`config.mk`:
```
export PLATFORM = asap7
export DESIGN_NAME = log_calc
export DESIGN_NICKNAME = d
export VERILOG_FILES = /design/src/rtl/log_calc.sv
export SDC_FILE = /design/constraint.sdc
export NUM_CORES = 2
export LEC_CHECK = 0
export BUFFER_PORTS_ARGS = -buffer_cell BUFx2_ASAP7_75t_R
export CAP_MARGIN = 20
export CORE_ASPECT_RATIO = 1.75
export CORE_MARGIN = 1.5
export CORE_UTILIZATION = 60
export CORNER = BC
export CTS_CLUSTER_DIAMETER = 8
export CTS_CLUSTER_SIZE = 40
export DETAILED_ROUTE_END_ITERATION = 16
export PLACE_DENSITY_LB_ADDON = 0.12
export SETUP_SLACK_MARGIN = 15.0
export SLEW_MARGIN = 0
export SYNTH_ARGS = -nofsm -noshare
export SYNTH_HDL_FRONTEND = slang
export SYNTH_SLANG_ARGS = --single-unit
```
`constraint.sdc`:
```
# times in ps, capacitances in fF
create_clock -name clk -period 900 [get_ports clk]
set_input_delay 90 -clock clk [delete_from_list [all_inputs] [get_ports clk]]
set_output_delay 90 -clock clk [all_outputs]
set_load 2 [all_outputs]
```
`src/rtl/log_calc.sv`:
```
// floor/ceil(log_b(n)) by repeated multiply; result after ceil+2 edges (1 if illegal), held until out_ready.
// Define LOG_CALC_SIZE_EN to add the out_bit_size / out_enc_size outputs.
module log_calc #(
  parameter int WIDTH = 32,
  parameter int LOG_W = $clog2(WIDTH + 1)
) (
  input  logic             clk,
  input  logic             rst_n,
  input  logic             in_valid,
  output logic             in_ready,
  input  logic [WIDTH-1:0] in_n,
  input  logic [WIDTH-1:0] in_b,
  output logic             out_valid,
  input  logic             out_ready,
  output logic [LOG_W-1:0] out_floor,
  output logic [LOG_W-1:0] out_ceil,
  output logic             out_err
`ifdef LOG_CALC_SIZE_EN
  ,
  output logic [LOG_W:0]   out_bit_size,
  output logic [LOG_W:0]   out_enc_size
`endif
);

  typedef enum logic [1:0] {S_IDLE, S_RUN, S_DONE} state_t;

  state_t                 r_state, w_state_nxt;
  logic [WIDTH-1:0]       r_n, r_b;
  logic [2*WIDTH-1:0]     r_p;
  logic [LOG_W-1:0]       r_k;
  logic [LOG_W-1:0]       r_floor, r_ceil;
  logic                   r_err;
  logic                   w_accept, w_finish, w_illegal, w_lt;
  logic [2*WIDTH-1:0]     w_prod, w_n_ext;
  logic [LOG_W-1:0]       w_floor;

  assign w_illegal = (in_n == '0) || (in_b < WIDTH'(2));
  assign w_n_ext   = {{WIDTH{1'b0}}, r_n};
  assign w_lt      = (r_p < w_n_ext);
  // p < n < 2^WIDTH whenever we multiply, so the low half of p carries the full value
  assign w_prod    = {{WIDTH{1'b0}}, r_p[WIDTH-1:0]} * {{WIDTH{1'b0}}, r_b};
  assign w_floor   = (r_p == w_n_ext) ? r_k : r_k - LOG_W'(1);

  assign out_floor = r_floor;
  assign out_ceil  = r_ceil;
  assign out_err   = r_err;

  always_ff @(posedge clk or negedge rst_n) begin
    if (!rst_n) r_state <= S_IDLE;
    else        r_state <= w_state_nxt;
  end

  always_comb begin
    w_state_nxt = r_state;
    in_ready    = 1'b0;
    out_valid   = 1'b0;
    w_accept    = 1'b0;
    w_finish    = 1'b0;
    case (r_state)
      S_IDLE: begin
        in_ready = 1'b1;
        if (in_valid) begin
          w_accept    = 1'b1;
          w_state_nxt = w_illegal ? S_DONE : S_RUN;
        end
      end
      S_RUN: begin
        if (!w_lt) begin
          w_finish    = 1'b1;
          w_state_nxt = S_DONE;
        end
      end
      S_DONE: begin
        out_valid = 1'b1;
        if (out_ready) w_state_nxt = S_IDLE;
      end
      default: w_state_nxt = S_IDLE;
    endcase
  end

  always_ff @(posedge clk or negedge rst_n) begin
    if (!rst_n) begin
      r_n     <= '0;
      r_b     <= '0;
      r_p     <= '0;
      r_k     <= '0;
      r_floor <= '0;
      r_ceil  <= '0;
      r_err   <= 1'b0;
    end else if (w_accept) begin
      r_n     <= in_n;
      r_b     <= in_b;
      r_k     <= '0;
      r_floor <= '0;
      r_ceil  <= '0;
      r_err   <= w_illegal;
      r_p     <= w_illegal ? '0 : {{(2*WIDTH-1){1'b0}}, 1'b1};
    end else if (r_state == S_RUN) begin
      if (w_lt) begin
        r_p <= w_prod;
        if (r_k != LOG_W'(WIDTH)) r_k <= r_k + LOG_W'(1);
      end else begin
        r_ceil  <= r_k;
        r_floor <= w_floor;
      end
    end
  end

`ifdef LOG_CALC_SIZE_EN
  logic [LOG_W:0] r_bit_size, r_enc_size;

  assign out_bit_size = r_bit_size;
  assign out_enc_size = r_enc_size;

  always_ff @(posedge clk or negedge rst_n) begin
    if (!rst_n) begin
      r_bit_size <= '0;
      r_enc_size <= '0;
    end else if (w_accept) begin
      r_bit_size <= (LOG_W+1)'(1);
      r_enc_size <= (LOG_W+1)'(1);
    end else if (w_finish) begin
      r_bit_size <= {1'b0, w_floor} + (LOG_W+1)'(1);
      r_enc_size <= (r_n == WIDTH'(1)) ? (LOG_W+1)'(1) : {1'b0, r_k};
    end
  end
`endif

endmodule

```
==> metrics.csv <==
stage;metric;value;unit
critical_path;critical path launch point type;register;
critical_path;required time of the critical path;949;ps
detailed_routing;Iter 0 DRT Violations;877;
final_layout;Final nets;6515;
sta;minimum clock period;847;ps
floorplanning;io pins;83;
global_route;grt total ovfl;0;
job;max cap viols;0;
detailed_routing;WL/cell;2.53;um
synthesis;post-synthesis sequential area ratio;9.69;%
critical_path;Crit-path slowest cell;FAx1;
synthesis;Mapped Avg Cell Area;0.107;um^2
cts;Root Driver;BUFx8;
global_route;vias in the first global route;41000;
detailed_routing;vias;40600;
sta;RSZ-0062 raised after global routing;false;
final_layout;fraction of layout cells with a size suffix above 1;19.0;%
cts;CTS buffer count;17;
synthesis;leading area contributor after synthesis;FAx1;
synthesis;Cell variety after synth;43;
cts;CTS clock-pin slew for the worst setup and hold paths;13;ps
hold_path;Hold Path Class;primary input to register;
final_layout;area growth from synthesis to layout;4.35;%
critical_path;Buffers & Inverters on Critical Path;4;
final_layout;diodes inserted;0;
floorplanning;Die Span X;26.6;um
detailed_routing;Remaining DRCs;0;
sta;endpoints failing setup;0;
detailed_routing;Routed Antenna Nets;0;
cts;clock latency on the worst-skew pair;71;ps
cts;clk buf depth;2;
floorplanning;row cnt;152;
sta;Max-slew headroom;33.0;%
critical_path;R2R Setup Slk;53;ps
global_route;first-pass GRT wire length;22700;um
placement;DP HPWL;12800;um
final_layout;fill count;5863;
critical_path;CP max stage delay;100;ps
cts;Hold-fix buffers, CTS;0;
synthesis;synth top area cells;FAx1 31%, NOR2x1 17%, INVx1 13%, DFFASRHQNx1 9.7%, XNOR2x2 5.1%;
critical_path;CP most frequent cell;AO21x1;
global_route;Tot GR Track Use;15.7;%
sta;Layout Skew;13.6;ps
critical_path;Worst Path Arrival;896;ps
global_route;largest net degree at the start of global routing;81;
detailed_routing;iteration count of the initial detailed-routing pass;4;
outcome;status;finished clean;
synthesis;Synth async-reset ratio;100;%
placement;number of port buffers;82;
cts;CTS tree;done;
floorplanning;Die Ht;44.2;um
sta;setup tns final;0;ps
synthesis;top cell type's share of synthesized area;30.8;%
synthesis;Synth Flop Type;DFFASRHQNx1;
sta;Final Hold Vio Count;0;
floorplanning;Die Footprint;1170;um^2
synthesis;synth cell count leaders;1677 x INVx1, 1102 x NOR2x1, 881 x FAx1, 303 x BUFx2, 184 x XNOR2x2;
detailed_routing;Post-Route WL;14900;um
cts;H-tree levels;4;
floorplanning;Core ar.;966;um^2
synthesis;most numerous cell in the Yosys netlist;INVx1;
placement;routability congestion estimate from global placement;0.672;
synthesis;Synth Instances;5451;
sta;Slew Limit Fails;0;
critical_path;critical path class;register to register;
sta;Tcrit/Tclk final;94.1;%
final_layout;Storage cell area;56.5;um^2
critical_path;crit-path max FO;17;
synthesis;number of synthesized register bits;149;
synthesis;synthesized area;583;um^2
detailed_routing;Via density;6.91;
critical_path;Crit path max-delay family;simple AND/OR/NAND/NOR gates;
final_layout;Multi-input gate area;431;um^2
cts;CTS Sinks;149;
floorplanning;Initial Util;60.3;%
critical_path;CP Capture Type;register;
synthesis;YS warnings;1;
sta;pin slew with the least headroom to its limit;215;ps
sta;Peak Freq;1180;MHz
cts;CTS resizes;0;
cts;Post-CTS Setup Bufs;0;
stage by stage:
step	instance area [um^2]	cells	worst slack (ps)	hold slack [ps]	utilization, %
after floorplan	589	5599	120	36.0	-
after global placement	599	5851	63.5	37.8	62.0
after detailed placement	599	5851	61.6	37.7	62.0
after CTS	608	5883	64.2	23.0	63.0
after global routing	608	5883	29.3	30.2	63.0
final	608	5883	52.7	33.0	63.0
path summary, 6_finish.rpt:
kind	startpoint	endpoint	depth (start not counted)
min in group asynchronous	rst_n	r_p[62]$_DFFE_PN0P_	1
max	r_b[3]$_DFFE_PN0P_	r_p[61]$_DFFE_PN0P_	26
min reg2reg	r_p[56]$_DFFE_PN0P_	r_p[56]$_DFFE_PN0P_	1
min	in_n[2]	r_n[2]$_DFFE_PN0P_	2
max in group asynchronous	rst_n	r_b[16]$_DFFE_PN0P_	3
max reg2reg	r_b[3]$_DFFE_PN0P_	r_p[61]$_DFFE_PN0P_	26
registers in the layout, indices dropped and copies added, names as in the netlist:
name / flops
out_floor: 6
r_n: 32
out_err: 1
r_p: 64
r_state: 2
r_k: 6
r_b: 32
out_ceil: 6
cell families (layout without fill, tap and decap cells):
family / Yosys count / in the layout / synth area share (%)
and+or+nand+nor: 1621 / 1621 / 24.5
other: 1 / 149 / 0.00750
buffers and inverters: 1984 / 1964 / 16.4
AOI/OAI and AO/OA: 410 / 410 / 7.68
adders and majority gates: 952 / 952 / 32.4
xor gates and xnor gates: 334 / 334 / 9.20
DFF: 149 / 149 / 9.69
worst reg2reg max path, delay by kind of cell (launching register included):
kind,cells,stage delay (ps)
AND/OR/NAND/NOR,7,218
XOR/XNOR,3,78
flip-flops,1,67
AO/OA/AOI/OAI,9,190
adder cells (fa/ha/maj),3,183
buffers and inverters,4,94
final cells by class:
type,instances,share of cell area [%]
Multi-Input combinational cell,3317,70.8
Clock inverter,15,0.664
Tie cell,149,1.07
Clock buffer,17,0.872
Timing Repair Buffer,255,3.79
Inverter,1677,12.1
Sequential cell,149,9.29
Tap cell,304,1.46
per-layer routing:
metal | up-vias | wire length, um | global-route usage [%]
M7 | - | 10 | 0.0846
M6 | 2 | 3 | 0.0264
M5 | 6 | 1170 | 7.60
M4 | 451 | 1250 | 2.14
M3 | 2427 | 9050 | 39.6
M2 | 24200 | 3410 | 26.0
M1 | 13600 | - | -
cells in the final DEF, fill, tap and decap left out, types with 127 or more instances in the layout:
| master | instances |
|---|---|
| INVx1 | 1677 |
| NOR2x1 | 1102 |
| FAx1 | 881 |
| XNOR2x2 | 184 |
| AO21x1 | 158 |
| DFFASRHQNx1 | 149 |
| TIEHIx1 | 149 |
| XOR2x2 | 145 |
| BUFx3 | 141 |
| OR2x2 | 127 |
Power is not shown: default switching activity piles up to over one toggle a cycle in this logic, so the estimate is an artifact.
